## src/rtl/mc_exec_core.sv

```systemverilog
// mc_exec_core
//   Per-core execution unit. Accepts one operation through a start_op/ready
//   handshake and runs ALU ops, an iterative shift-add multiply, a rotate, or
//   a scratchpad store/load. Returns a 2*WIDTH result with a one-cycle end_op.
// Ports
//   clk        rising-edge clock
//   rst        synchronous reset, active low
//   A, B       operands (WIDTH)
//   start_op   request; accepted on an edge where start_op=1 and ready=1
//   op_sel     opcode (4 bits), sampled at acceptance
//   address_in scratchpad address for ST/LD (ADDR_W)
//   data_in    store data for ST (WIDTH)
//   ready      idle, can accept an op this cycle
//   end_op     one-cycle completion pulse; result/err valid
//   result     operation result (2*WIDTH), held until the next end_op
//   err        illegal opcode or scratchpad address out of range
module mc_exec_core #(
    parameter int WIDTH     = 8,
    parameter int ADDR_W    = 12,
    parameter int MEM_WORDS = 16
) (
    input  logic                 clk,
    input  logic                 rst,
    input  logic [WIDTH-1:0]     A,
    input  logic [WIDTH-1:0]     B,
    input  logic                 start_op,
    input  logic [3:0]           op_sel,
    input  logic [ADDR_W-1:0]    address_in,
    input  logic [WIDTH-1:0]     data_in,
    output logic                 ready,
    output logic                 end_op,
    output logic [2*WIDTH-1:0]   result,
    output logic                 err
);

    localparam int CW = $clog2(WIDTH);
    localparam int MW = $clog2(MEM_WORDS);
    localparam logic [CW-1:0]   CNT_LAST  = CW'(WIDTH - 1);
    localparam logic [ADDR_W:0] MEM_LIMIT = (ADDR_W + 1)'(MEM_WORDS);

    localparam logic [3:0] OP_ADD = 4'd0;
    localparam logic [3:0] OP_SUB = 4'd1;
    localparam logic [3:0] OP_AND = 4'd2;
    localparam logic [3:0] OP_OR  = 4'd3;
    localparam logic [3:0] OP_XOR = 4'd4;
    localparam logic [3:0] OP_MUL = 4'd5;
    localparam logic [3:0] OP_ROL = 4'd6;
    localparam logic [3:0] OP_ST  = 4'd7;
    localparam logic [3:0] OP_LD  = 4'd8;

    typedef enum logic [1:0] {
        S_IDLE,
        S_EXEC,
        S_MUL,
        S_DONE
    } state_t;

    state_t state, state_nxt;

    logic [WIDTH-1:0]   a_q, b_q, data_q;
    logic [3:0]         op_q;
    logic [ADDR_W-1:0]  addr_q;
    logic [2*WIDTH-1:0] mcand, acc, acc_nxt;
    logic [WIDTH-1:0]   mplier;
    logic [CW-1:0]      cnt;
    logic [WIDTH-1:0]   mem [MEM_WORDS];

    logic               accept;
    logic [2*WIDTH-1:0] exec_res;
    logic               exec_err;
    logic               exec_we;
    logic               addr_ok;
    logic [WIDTH:0]     sum_w, diff_w;
    logic [2*WIDTH-1:0] rot_w;

    // ---------------- FSM ----------------
    always_ff @(posedge clk) begin
        if (!rst) state <= S_IDLE;
        else      state <= state_nxt;
    end

    always_comb begin
        state_nxt = state;
        ready     = 1'b0;
        end_op    = 1'b0;
        accept    = 1'b0;
        case (state)
            S_IDLE: begin
                ready  = 1'b1;
                accept = start_op;
                if (start_op) state_nxt = (op_sel == OP_MUL) ? S_MUL : S_EXEC;
            end
            S_EXEC: state_nxt = S_DONE;
            S_MUL:  if (cnt == CNT_LAST) state_nxt = S_DONE;
            S_DONE: begin
                ready  = 1'b1;
                end_op = 1'b1;
                accept = start_op;
                if (start_op) state_nxt = (op_sel == OP_MUL) ? S_MUL : S_EXEC;
                else          state_nxt = S_IDLE;
            end
            default: state_nxt = S_IDLE;
        endcase
    end

    // ---------------- single-cycle datapath ----------------
    always_comb begin
        addr_ok  = ({1'b0, addr_q} < MEM_LIMIT);
        sum_w    = {1'b0, a_q} + {1'b0, b_q};
        // Bit WIDTH of the widened difference is the borrow.
        diff_w   = {1'b0, a_q} - {1'b0, b_q};
        // Upper half of the doubled operand shifted left is the rotation.
        rot_w    = {a_q, a_q} << b_q[CW-1:0];
        exec_res = '0;
        exec_err = 1'b0;
        exec_we  = 1'b0;
        case (op_q)
            OP_ADD: exec_res = {{(WIDTH-1){1'b0}}, sum_w};
            OP_SUB: exec_res = {{(WIDTH-1){1'b0}}, diff_w};
            OP_AND: exec_res = {{WIDTH{1'b0}}, a_q & b_q};
            OP_OR:  exec_res = {{WIDTH{1'b0}}, a_q | b_q};
            OP_XOR: exec_res = {{WIDTH{1'b0}}, a_q ^ b_q};
            OP_ROL: exec_res = {{WIDTH{1'b0}}, rot_w[2*WIDTH-1:WIDTH]};
            OP_ST: begin
                exec_err = !addr_ok;
                exec_we  = addr_ok;
            end
            OP_LD: begin
                exec_err = !addr_ok;
                if (addr_ok) exec_res = {{WIDTH{1'b0}}, mem[addr_q[MW-1:0]]};
            end
            default: exec_err = 1'b1;
        endcase
    end

    assign acc_nxt = acc + (mplier[0] ? mcand : '0);

    // ---------------- registers ----------------
    always_ff @(posedge clk) begin
        if (!rst) begin
            a_q    <= '0;
            b_q    <= '0;
            data_q <= '0;
            op_q   <= '0;
            addr_q <= '0;
            mcand  <= '0;
            mplier <= '0;
            acc    <= '0;
            cnt    <= '0;
            result <= '0;
            err    <= 1'b0;
            for (int unsigned i = 0; i < MEM_WORDS; i++) mem[i] <= '0;
        end else begin
            if (accept) begin
                a_q    <= A;
                b_q    <= B;
                data_q <= data_in;
                op_q   <= op_sel;
                addr_q <= address_in;
                mcand  <= {{WIDTH{1'b0}}, A};
                mplier <= B;
                acc    <= '0;
                cnt    <= '0;
            end
            case (state)
                S_EXEC: begin
                    result <= exec_res;
                    err    <= exec_err;
                    if (exec_we) mem[addr_q[MW-1:0]] <= data_q;
                end
                S_MUL: begin
                    acc    <= acc_nxt;
                    mcand  <= mcand << 1;
                    mplier <= mplier >> 1;
                    cnt    <= cnt + 1'b1;
                    if (cnt == CNT_LAST) begin
                        result <= acc_nxt;
                        err    <= 1'b0;
                    end
                end
                default: ;
            endcase
        end
    end

endmodule
```

## config.mk

```make
export PLATFORM = asap7
export DESIGN_NAME = mc_exec_core
export DESIGN_NICKNAME = d
export VERILOG_FILES = /design/src/rtl/mc_exec_core.sv
export SDC_FILE = /design/constraint.sdc
export NUM_CORES = 1
export LEC_CHECK = 0
export BUFFER_PORTS_ARGS = -buffer_cell BUFx2_ASAP7_75t_R
export CORE_ASPECT_RATIO = 0.9
export CORE_MARGIN = 2
export CORE_UTILIZATION = 35
export CORNER = BC
export CTS_CLUSTER_SIZE = 8
export DETAILED_ROUTE_END_ITERATION = 6
export PLACE_DENSITY = 0.55
export SYNTH_ARGS = -nofsm -noshare
export SYNTH_HDL_FRONTEND = slang
export SYNTH_SLANG_ARGS = --single-unit
```

## constraint.sdc

```tcl
# times in ps, capacitances in fF
create_clock -name clk -period 550 [get_ports clk]
set_clock_uncertainty 15 [all_clocks]
set_input_delay 27.5 -clock clk [delete_from_list [all_inputs] [get_ports clk]]
set_output_delay 27.5 -clock clk [all_outputs]
set_load 1 [all_outputs]
```

==> results of run 1 <==
## power by group through the flow
stage	clock network, mW	logic (mW)	registers [mW]
floorplan	0	0.427	0.722
finish	0.868	0.472	0.759
global placement	0	0.433	0.773
CTS	0.876	0.467	0.759
global route	0.901	0.492	0.761
detailed placement	0	0.434	0.773
## cells in the final DEF, fill, tap and decap left out, drive strengths merged, types with 3 or more instances in the layout
cell / instances
NAND2: 132
AOI21: 7
OAI21: 141
AND4: 14
NOR3: 3
XNOR2: 29
NAND3: 3
AND2: 49
AND5: 5
FA: 5
OA21: 69
OR2: 52
BUF: 265
AO21: 51
INV: 151
AO32: 28
AO221: 5
MAJ: 10
OAI22: 7
DFFHQN: 234
AO22: 3
OA211: 127
OR3: 179
AND3: 45
NOR2: 49
OR4: 9
XOR2: 8
## kinds of logic after synthesis
family	synth area share, %
buffers and inverters	8.18
AO/OA/AOI/OAI	26.7
AND/OR/NAND/NOR	25.3
XOR/XNOR	3.09
adder cells (fa/ha/maj)	1.22
flip-flops	35.6
## per-layer routing
metal,vias up,GRT usage [%]
M2,8274,19.7
M4,96,2.16
M3,773,14.0
M1,5635,-
M7,-,0
M5,0,1.32
M6,0,0
## sequential cells by signal, summed over array words and instances, names as in the netlist, named ones only
signal,count
a_q,8
acc,16
addr_q,12
b_q,8
cnt,3
data_q,8
err,1
mcand,16
mem,128
mplier,8
op_q,4
result,16
state,2
## per-stage QoR
| step | cell area (sq um) | utilization (%) | cells | total power, mW | hold WS, ps |
|---|---|---|---|---|---|
| finish | 216 | 40.1 | 1858 | 2.10 | 4.21 |
| global route | 216 | 40.1 | 1858 | 2.15 | 1.20 |
| CTS | 216 | 40.1 | 1858 | 2.10 | 0.251 |
| detailed placement | 193 | 35.8 | 1660 | 1.21 | 27.6 |
| global placement | 193 | 35.8 | 1660 | 1.21 | 27.3 |
| floorplan | 192 | - | 1550 | 1.15 | 23.6 |
## layout make-up
class,instances,area share (%)
Multi-Input combinational cell,1044,50.0
Tap cell,162,2.19
Clock inverter,4,0.519
Sequential cell,234,31.6
Timing Repair Buffer,229,7.84
Clock buffer,36,4.89
Inverter,149,3.03
## worst min-delay path by stage
| stage | start | endpoint | slack [ps] | cells past startpoint |
|---|---|---|---|---|
| after global placement | mem[10][0] | mem[10][0] | 27 | 2 |
| final | op_sel[1] | state[1] | 4 | 6 |
| after CTS | op_sel[3] | state[1] | 0.3 | 6 |
| after global routing | A[0] | a_q[0] | 1 | 5 |
| after floorplan | A[1] | a_q[1] | 24 | 1 |
| after detailed placement | mem[7][3] | mem[7][3] | 28 | 2 |
## tightest hold or removal path: cells and delay by family
family / cells / cell delay, ps
AOI/OAI and AO/OA: 1 / 15
and+or+nand+nor: 2 / 19
buffers and inverters: 3 / 37
==> impl_metrics.py, run 1 <==
metrics = {
    "detailed_routing": {
        "wire_per_inst_um": 2.63,
        "finalWirelength_mm": 4.89,
        "wl_m3_mm": 2.16,
        "vias_per_cell": 7.95,
        "highest_layer": "M5",
        "vias": 14778,
        "drtPass1Iterations": 4,
        "wl_m4_um": 444,
        "ant_nets": 0,
        "drc": 0,
        "drtIter0Drc": 259,
        "wl_m2_mm": 2.18,
    },
    "power_and_ir_drop": {
        "power.leakage_nw": 143,
        "p_int_mw": 1.48,
        "power_frac_seq_pct": 36.2,
        "power_switching_mw": 0.614,
        "peakVddDrop_v": 0.00300,
        "switching_share_pct": 29.3,
        "comb_power_share_pct": 22.5,
        "power.density_nw_per_um2": 9710,
        "clkPwrFrac_pct": 41.3,
    },
    "clock_tree": {
        "cts_hold_buffers": 158,
        "clk_path_buf_depth": 3,
        "numCtsBuffers": 35,
        "path_clk_slew_ps": 8,
        "clk_latency_ps": 72,
        "cts_tree": "done",
        "cts_setup_buffers": 0,
        "clkSinkCount": 234,
        "ctsRootBufferMaster": "BUFx8",
        "cts.repair.resized": 0,
        "htreeDepth": 2,
    },
    "floorplanning": {
        "coreArea_sq_um": 539,
        "initial_core_util_pct": 35.6,
        "std_cell_rows": 81,
        "dieArea_sq_um": 752,
        "die_width_um": 28.7,
        "ios": 62,
        "die_h_um": 26.2,
    },
    "layout": {
        "seq_area_sq_um": 68.2,
        "nets": 1741,
        "drive_gt1_share_pct": 36.9,
        "n_fill_cell": 2629,
        "antenna_cells": 0,
        "multi_input_area_sq_um": 108,
        "area_growth_pct": 12.6,
    },
    "logic_synthesis": {
        "synth.largest_area_cell": "DFFHQNx1",
        "synth_nets": 1598,
        "synthCells": 1550,
        "synth_top_area_share_pct": 35.6,
        "yosys_warnings": 1,
        "synth-seq-cells": 234,
        "syn_area_per_cell_sq_um": 0.124,
        "netlist_top_cells_count": "DFFHQNx1 (234), OR3x1 (179), INVx1 (149)",
        "ys_seq_area_share_pct": 35.6,
        "syn_area_sq_um": 192,
        "synth.area.top_cells": "DFFHQNx1 (36%), OAI21x1 (8.6%), OR3x1 (8.2%), OA211x2 (7.7%), NAND2x1 (6.0%)",
        "synth_async_sr_flop_share_pct": 0,
        "synth-main-ff-cell": "DFFHQNx1",
        "yosysMostFrequentCell": "DFFHQNx1",
        "yosysUniqueCellTypes": 41,
    },
    "worst_setup_path": {
        "path_max_fanout": 25,
        "r2r_slack_ps": 124,
        "required_ps": 598,
        "endpoint_kind": "flip-flop",
        "reg2reg_depth": 14,
        "worstReg2RegStart": "b_q[1]",
        "cpPeakStageDelay_ps": 92,
        "critical_path.top_delay_family": "compound AO/OA/AOI/OAI gates",
        "critPathBufInv": 2,
        "endpoint": "result[8]",
        "cp_slowest_cell": "DFFHQNx1",
        "setup.worst_path.start": "b_q[1]",
        "path_cells": "INVx1 -> AND2x2 -> AOI221x1 -> AO32x1 -> NAND2x1 -> FAx1 -> INVx1 -> AND2x2 -> AO221x1 -> AO22x2 -> AND5x1 -> AO21x1 -> OR4x1 -> OA211x2",
        "cp-start-kind": "flip-flop",
        "reg2reg_to": "result[8]",
        "cp_data_arrival_time_ps": 474,
        "path_class": "reg2reg",
        "path_depth": 14,
    },
    "placed_design": {
        "post-place-ws_ps": 131,
        "dp_hpwl_mm": 3.20,
        "io_buffers": 61,
        "gp_congestion": 0.565,
    },
    "grt": {
        "grt_pass1_wl_mm": 7.35,
        "grt_usage_pct": 7.60,
        "grt_max_degree": 121,
        "gr-total-overflow": 0,
        "grt_pass1_vias": 12929,
    },
    "sta": {
        "fin_ws_ps": 124,
        "tns_ps": 0,
        "rsz0062_at_grt": "false",
        "fmax_ghz": 2.35,
        "finalMaxSlewViolations": 0,
        "worstMarginPinSlew_ps": 246,
        "max_slew_margin_pct": 23.1,
        "hold_viol": 0,
        "setup_viol": 0,
        "fin_crit_ps": 426,
        "post-route-period-util_pct": 77.5,
    },
    "status": {
        "status": "completed",
    },
    "flow_run": {
        "drv_cap": 0,
    },
    "min_path": {
        "hold_class": "in2reg",
    },
}
(Power assumes the default switching activity.)
==> inputs of run 2 (changes only) <==
Clock period 550 ps to 400 ps, I/O delays scaled along.
==> impl_metrics.py, run 2 (same netlist as run 1, synthesis figures left out) <==
metrics = {
    "status": {
        "status": "completed",
    },
    "detailed_routing": {
        "drc": 0,
        "highest_layer": "M5",
        "wl_m4_um": 409,
        "vias": 14937,
        "wl_m2_mm": 2.21,
        "drtIter0Drc": 405,
        "wl_m3_mm": 2.22,
        "ant_nets": 0,
        "finalWirelength_mm": 4.93,
        "wire_per_inst_um": 2.61,
        "drtPass1Iterations": 4,
        "vias_per_cell": 7.89,
    },
    "sta": {
        "tns_ps": 0,
        "setup_viol": 0,
        "fin_crit_ps": 371,
        "post-route-period-util_pct": 92.7,
        "hold_viol": 0,
        "worstMarginPinSlew_ps": 191,
        "fmax_ghz": 2.70,
        "max_slew_margin_pct": 40.4,
        "finalMaxSlewViolations": 0,
        "rsz0062_at_grt": "false",
    },
    "power_and_ir_drop": {
        "p_int_mw": 2.05,
        "comb_power_share_pct": 23.3,
        "power.leakage_nw": 146,
        "power.density_nw_per_um2": 13200,
        "clkPwrFrac_pct": 41.2,
        "power_switching_mw": 0.853,
        "switching_share_pct": 29.4,
        "peakVddDrop_v": 0.00426,
        "power_frac_seq_pct": 35.5,
    },
    "worst_setup_path": {
        "cp-start-kind": "flip-flop",
        "r2r_slack_ps": 29,
        "path_max_fanout": 7,
        "path_class": "reg2reg",
        "critPathBufInv": 2,
        "path_cells": "AND2x4 -> AND3x2 -> OR2x2 -> XNOR2x2 -> INVx1 -> FAx1 -> INVx1 -> AND2x2 -> AO221x1 -> AO22x2 -> AND5x1 -> AO21x1 -> OR4x1 -> OA211x2",
        "reg2reg_to": "result[8]",
        "reg2reg_depth": 14,
        "cpPeakStageDelay_ps": 49,
        "cp_slowest_cell": "DFFHQNx1",
        "cp_data_arrival_time_ps": 416,
        "critical_path.top_delay_family": "simple AND/OR/NAND/NOR gates",
        "worstReg2RegStart": "op_q[2]",
        "endpoint_kind": "flip-flop",
        "cp_common_cell": "INVx1",
        "required_ps": 445,
    },
    "floorplanning": {
        "std_cell_rows": 81,
        "dieArea_sq_um": 752,
        "ios": 62,
        "die_h_um": 26.2,
        "coreArea_sq_um": 539,
        "initial_core_util_pct": 35.6,
        "die_width_um": 28.7,
    },
    "clock_tree": {
        "ctsRootBufferMaster": "BUFx8",
        "htreeDepth": 2,
        "numCtsBuffers": 35,
        "clk_path_buf_depth": 3,
        "cts_setup_buffers": 0,
        "path_clk_slew_ps": 8,
        "clkSinkCount": 234,
        "cts.repair.resized": 0,
        "cts_hold_buffers": 171,
        "clk_latency_ps": 72,
        "cts_tree": "done",
    },
    "layout": {
        "regMostFlops": "mem",
        "antenna_cells": 0,
        "fin_util_pct": 40.7,
        "nets": 1776,
        "final_cell_mix": "DFFHQNx1 (233), BUFx2 (233), OR3x1 (179)",
        "n_fill_cell": 2559,
        "drive_gt1_share_pct": 38.1,
        "largest_register_ffs": 128,
        "area_growth_pct": 14.2,
    },
    "placed_design": {
        "dp_hpwl_mm": 3.30,
        "gp_congestion": 0.577,
        "io_buffers": 61,
    },
    "grt": {
        "grt_pass1_wl_mm": 7.43,
        "grt_pass1_vias": 13262,
        "grt_max_degree": 72,
        "grt_usage_pct": 7.66,
        "gr-total-overflow": 0,
    },
    "min_path": {
        "min_path_cells": 6,
        "min_to": "data_q[0]",
        "hold_class": "in2reg",
        "hp-start": "data_in[0]",
    },
    "flow_run": {
        "drv_cap": 0,
    },
}
run 2: worst max path at each step:
stage	startpoint	to	slack, ps	cells after the start
after floorplan	mplier[0]	result[13]	2	16
after global placement	op_q[2]	result[8]	34	14
after detailed placement	op_q[2]	result[8]	31	14
after CTS	op_q[2]	result[8]	32	14
after global routing	op_q[2]	result[8]	19	14
final	op_q[2]	result[8]	29	14
run 2: power groups by stage:
stage          clock [mW]  combinational, mW  sequential [mW]
5_1_grt              1.24              0.704             1.03
4_1_cts              1.21              0.671             1.03
3_3_place_gp            0              0.621             1.05
3_5_place_dp            0              0.621             1.05
2_1_floorplan           0              0.587            0.993
6_report             1.20              0.676             1.03
run 2: metrics by stage:
| stage | cells | worst slack [ps] | hold slack (ps) | total power, mW | cell area [sq um] |
|---|---|---|---|---|---|
| finish | 1893 | 29.3 | 4.12 | 2.90 | 219 |
| global route | 1893 | 19.4 | 1.42 | 2.97 | 219 |
| CTS | 1893 | 31.6 | 0.126 | 2.91 | 219 |
| detailed placement | 1682 | 30.8 | 27.5 | 1.67 | 195 |
| global placement | 1682 | 34.0 | 27.2 | 1.67 | 195 |
| floorplan | 1550 | 2.06 | 16.1 | 1.58 | 192 |
run 2: cell type report:
cell class                      instances  area (sq um)  share of cell area [%]
Timing Repair Buffer                  264          19.9                    9.10
Sequential cell                       234          68.2                    31.1
Multi-Input combinational cell       1044           108                    49.3
Clock inverter                          4          1.12                   0.512
Tap cell                              162          4.72                    2.16
Clock buffer                           36          10.6                    4.82
Inverter                              149          6.55                    2.99
run 2: routing by layer:
| metal | up-vias | GRT usage (%) |
|---|---|---|
| M1 | 5706 | - |
| M2 | 8403 | 19.6 |
| M3 | 732 | 14.3 |
| M4 | 96 | 2.11 |
| M5 | 0 | 1.30 |
| M6 | 0 | 0 |
| M7 | - | 0 |
run 2: worst register-to-register path, stage delays in order, from the launching register on:
cell and delay (ps):
DFFHQNx1 49, AND2x4 22, AND3x2 31, OR2x2 21, XNOR2x2 23, INVx1 11, FAx1 25, INVx1 15
AND2x2 17, AO221x1 27, AO22x2 23, AND5x1 18, AO21x1 15, OR4x1 25, OA211x2 26
==> inputs of run 3 (changes only) <==
Settings changed: ABC_AREA from default to 1, PLACE_DENSITY 0.55 to 0.56.
==> impl_metrics.py, run 3 <==
metrics = {
    "layout": {
        "largest_register_ffs": 128,
        "regMostFlops": "mem",
        "fin_util_pct": 41.1,
        "antenna_cells": 0,
        "layout_commonest_cell": "AO21x1",
        "final_cell_mix": "AO21x1 (284), BUFx2 (250), DFFHQNx1 (234)",
        "drive_gt1_share_pct": 30.2,
        "nets": 1700,
        "area_growth_pct": 15.5,
        "fin_area_sq_um": 215,
    },
    "worst_setup_path": {
        "path_max_fanout": 37,
        "worstReg2RegStart": "state[0]",
        "cp_data_arrival_time_ps": 399,
        "cp-start-kind": "flip-flop",
        "path_class": "reg2reg",
        "reg2reg_depth": 11,
        "r2r_slack_ps": 40,
        "endpoint_kind": "flip-flop",
        "required_ps": 440,
        "reg2reg_to": "addr_q[4]",
    },
    "placed_design": {
        "dp_hpwl_mm": 3.15,
        "io_buffers": 61,
        "placed_cell_area_sq_um": 190,
        "gp_congestion": 0.560,
    },
    "sta": {
        "setup_viol": 0,
        "fmax_ghz": 2.78,
        "hold_viol": 0,
        "worstMarginPinSlew_ps": 171,
        "post-route-period-util_pct": 89.9,
        "fin_crit_ps": 360,
        "rsz0062_at_grt": "false",
        "finalMaxSlewViolations": 0,
        "max_slew_margin_pct": 46.6,
        "tns_ps": 0,
    },
    "power_and_ir_drop": {
        "power_frac_seq_pct": 35.7,
        "p_int_mw": 2.00,
        "power_switching_mw": 0.883,
        "clkPwrFrac_pct": 41.0,
        "comb_power_share_pct": 23.3,
        "switching_share_pct": 30.7,
        "power.leakage_nw": 132,
        "power.density_nw_per_um2": 13400,
        "peakVddDrop_v": 0.00474,
    },
    "logic_synthesis": {
        "yosys_warnings": 1,
        "syn_area_per_cell_sq_um": 0.129,
        "synth.largest_area_cell": "DFFHQNx1",
        "synth_top_area_share_pct": 36.6,
        "synth.area.top_cells": "DFFHQNx1 (37%), AO21x1 (13%), OAI22x1 (10%), AOI21x1 (6.1%), NOR2x1 (3.9%)",
        "yosysMostFrequentCell": "AO21x1",
        "yosysUniqueCellTypes": 37,
        "synth_nets": 1492,
        "synth-main-ff-cell": "DFFHQNx1",
        "synth-seq-cells": 234,
        "netlist_top_cells_count": "AO21x1 (284), DFFHQNx1 (234), INVx1 (131)",
        "synth_async_sr_flop_share_pct": 0,
        "ys_seq_area_share_pct": 36.6,
        "synthCells": 1444,
        "syn_area_sq_um": 186,
    },
    "status": {
        "status": "completed",
    },
    "grt": {
        "grt_pass1_vias": 12688,
        "gr-total-overflow": 0,
        "grt_usage_pct": 7.46,
        "grt_pass1_wl_mm": 7.02,
        "grt_max_degree": 65,
    },
    "detailed_routing": {
        "vias_per_cell": 7.68,
        "wire_per_inst_um": 2.56,
        "ant_nets": 0,
        "drtPass1Iterations": 4,
        "drtIter0Drc": 285,
        "finalWirelength_mm": 4.64,
        "vias": 13932,
        "drc": 0,
    },
    "floorplanning": {
        "std_cell_rows": 80,
        "coreArea_sq_um": 524,
        "die_width_um": 28.3,
        "initial_core_util_pct": 35.6,
        "die_h_um": 25.9,
        "ios": 62,
        "dieArea_sq_um": 733,
    },
    "clock_tree": {
        "clkSinkCount": 234,
        "clk_path_buf_depth": 3,
        "path_clk_slew_ps": 8,
        "cts_tree": "done",
        "cts.repair.resized": 0,
        "ctsRootBufferMaster": "BUFx8",
        "cts_setup_buffers": 0,
        "htreeDepth": 2,
        "numCtsBuffers": 35,
        "clk_latency_ps": 70,
    },
    "min_path": {
        "hp-start": "A[3]",
        "min_path_cells": 6,
        "hold_class": "in2reg",
        "min_to": "a_q[3]",
    },
    "flow_run": {
        "drv_cap": 0,
    },
}
## run 3: cell count changes after synthesis, sizes merged, moves of 15 or more
cell,previous run,this run
AND2,49,68
AO21,51,284
OR3,179,3
OAI21,141,44
AOI21,7,97
OA211,127,4
NOR2,49,93
BUF,123,97
INV,149,134
OR2,52,0
XNOR2,29,4
NAND2,132,95
OAI22,7,128
## run 3: per-stage QoR
step | power (mW) | std cells | hold WS [ps] | setup slack [ps]
floorplan | 1.58 | 1444 | 10.2 | 109
global placement | 1.66 | 1586 | 18.2 | 61.0
detailed placement | 1.66 | 1586 | 18.6 | 57.3
CTS | 2.89 | 1814 | 0.122 | 51.0
global route | 2.95 | 1814 | 1.79 | 31.7
finish | 2.88 | 1814 | 4.50 | 40.5
## run 3: per-layer routing
metal,global-route usage (%),vias up,wire length [um]
M5,1.71,0,120
M2,18.8,7750,2040
M6,0,0,0
M3,14.1,689,2130
M1,-,5391,-
M4,1.82,102,356
M7,0,-,0
## run 3: worst max-delay path: stages, from the launching register on
cell,delay [ps]
DFFHQNx1,33
BUFx3,25
INVx1,20
NOR2x1,13
INVx1,21
AND3x1,26
BUFx3,42
INVx1,37
BUFx3,38
AOI21x1,17
OA21x2,18
BUFx2,13
## run 3: area by class of cell
type / instances / area, sq um
Timing Repair Buffer: 268 / 20.0
Multi-Input combinational cell: 979 / 104
Inverter: 134 / 5.99
Tap cell: 160 / 4.67
Clock inverter: 4 / 1.18
Sequential cell: 234 / 68.2
Fill cell: 2476 / 309
Clock buffer: 35 / 10.5
## run 3: cell families (layout without fill, tap and decap cells)
logic type	count (synthesis)	after routing	synth area share, %
fa+ha+maj	6	6	0.619
compound gates	643	643	37.4
simple gates	319	319	17.1
buf+inv	231	441	7.24
xor+xnor	11	11	0.963
flops	234	234	36.6
## run 3: what timing repair did
| item | 4_1_cts | 5_1_grt |
|---|---|---|
| setup endpoints to repair | 0 | 0 |
| hold buffers | 189 | 0 |
| hold endpoints to repair | 70 | 0 |
## run 3: power groups by stage
stage / logic, mW / clock network, mW / registers (mW)
floorplan: 0.583 / 0 / 0.997
global placement: 0.614 / 0 / 1.05
global route: 0.700 / 1.22 / 1.03
CTS: 0.668 / 1.19 / 1.03
detailed placement: 0.616 / 0 / 1.05
finish: 0.671 / 1.18 / 1.03
## run 3: how the worst max path moves through the flow
stage                          from   endpoint  slack (ps)
after floorplan           mplier[0]     acc[5]         109
after global routing       state[0]  data_q[5]          32
after detailed placement   state[0]  result[3]          57
after CTS                  state[0]  data_q[2]          51
final                      state[0]  addr_q[4]          40
after global placement     state[0]  result[5]          61
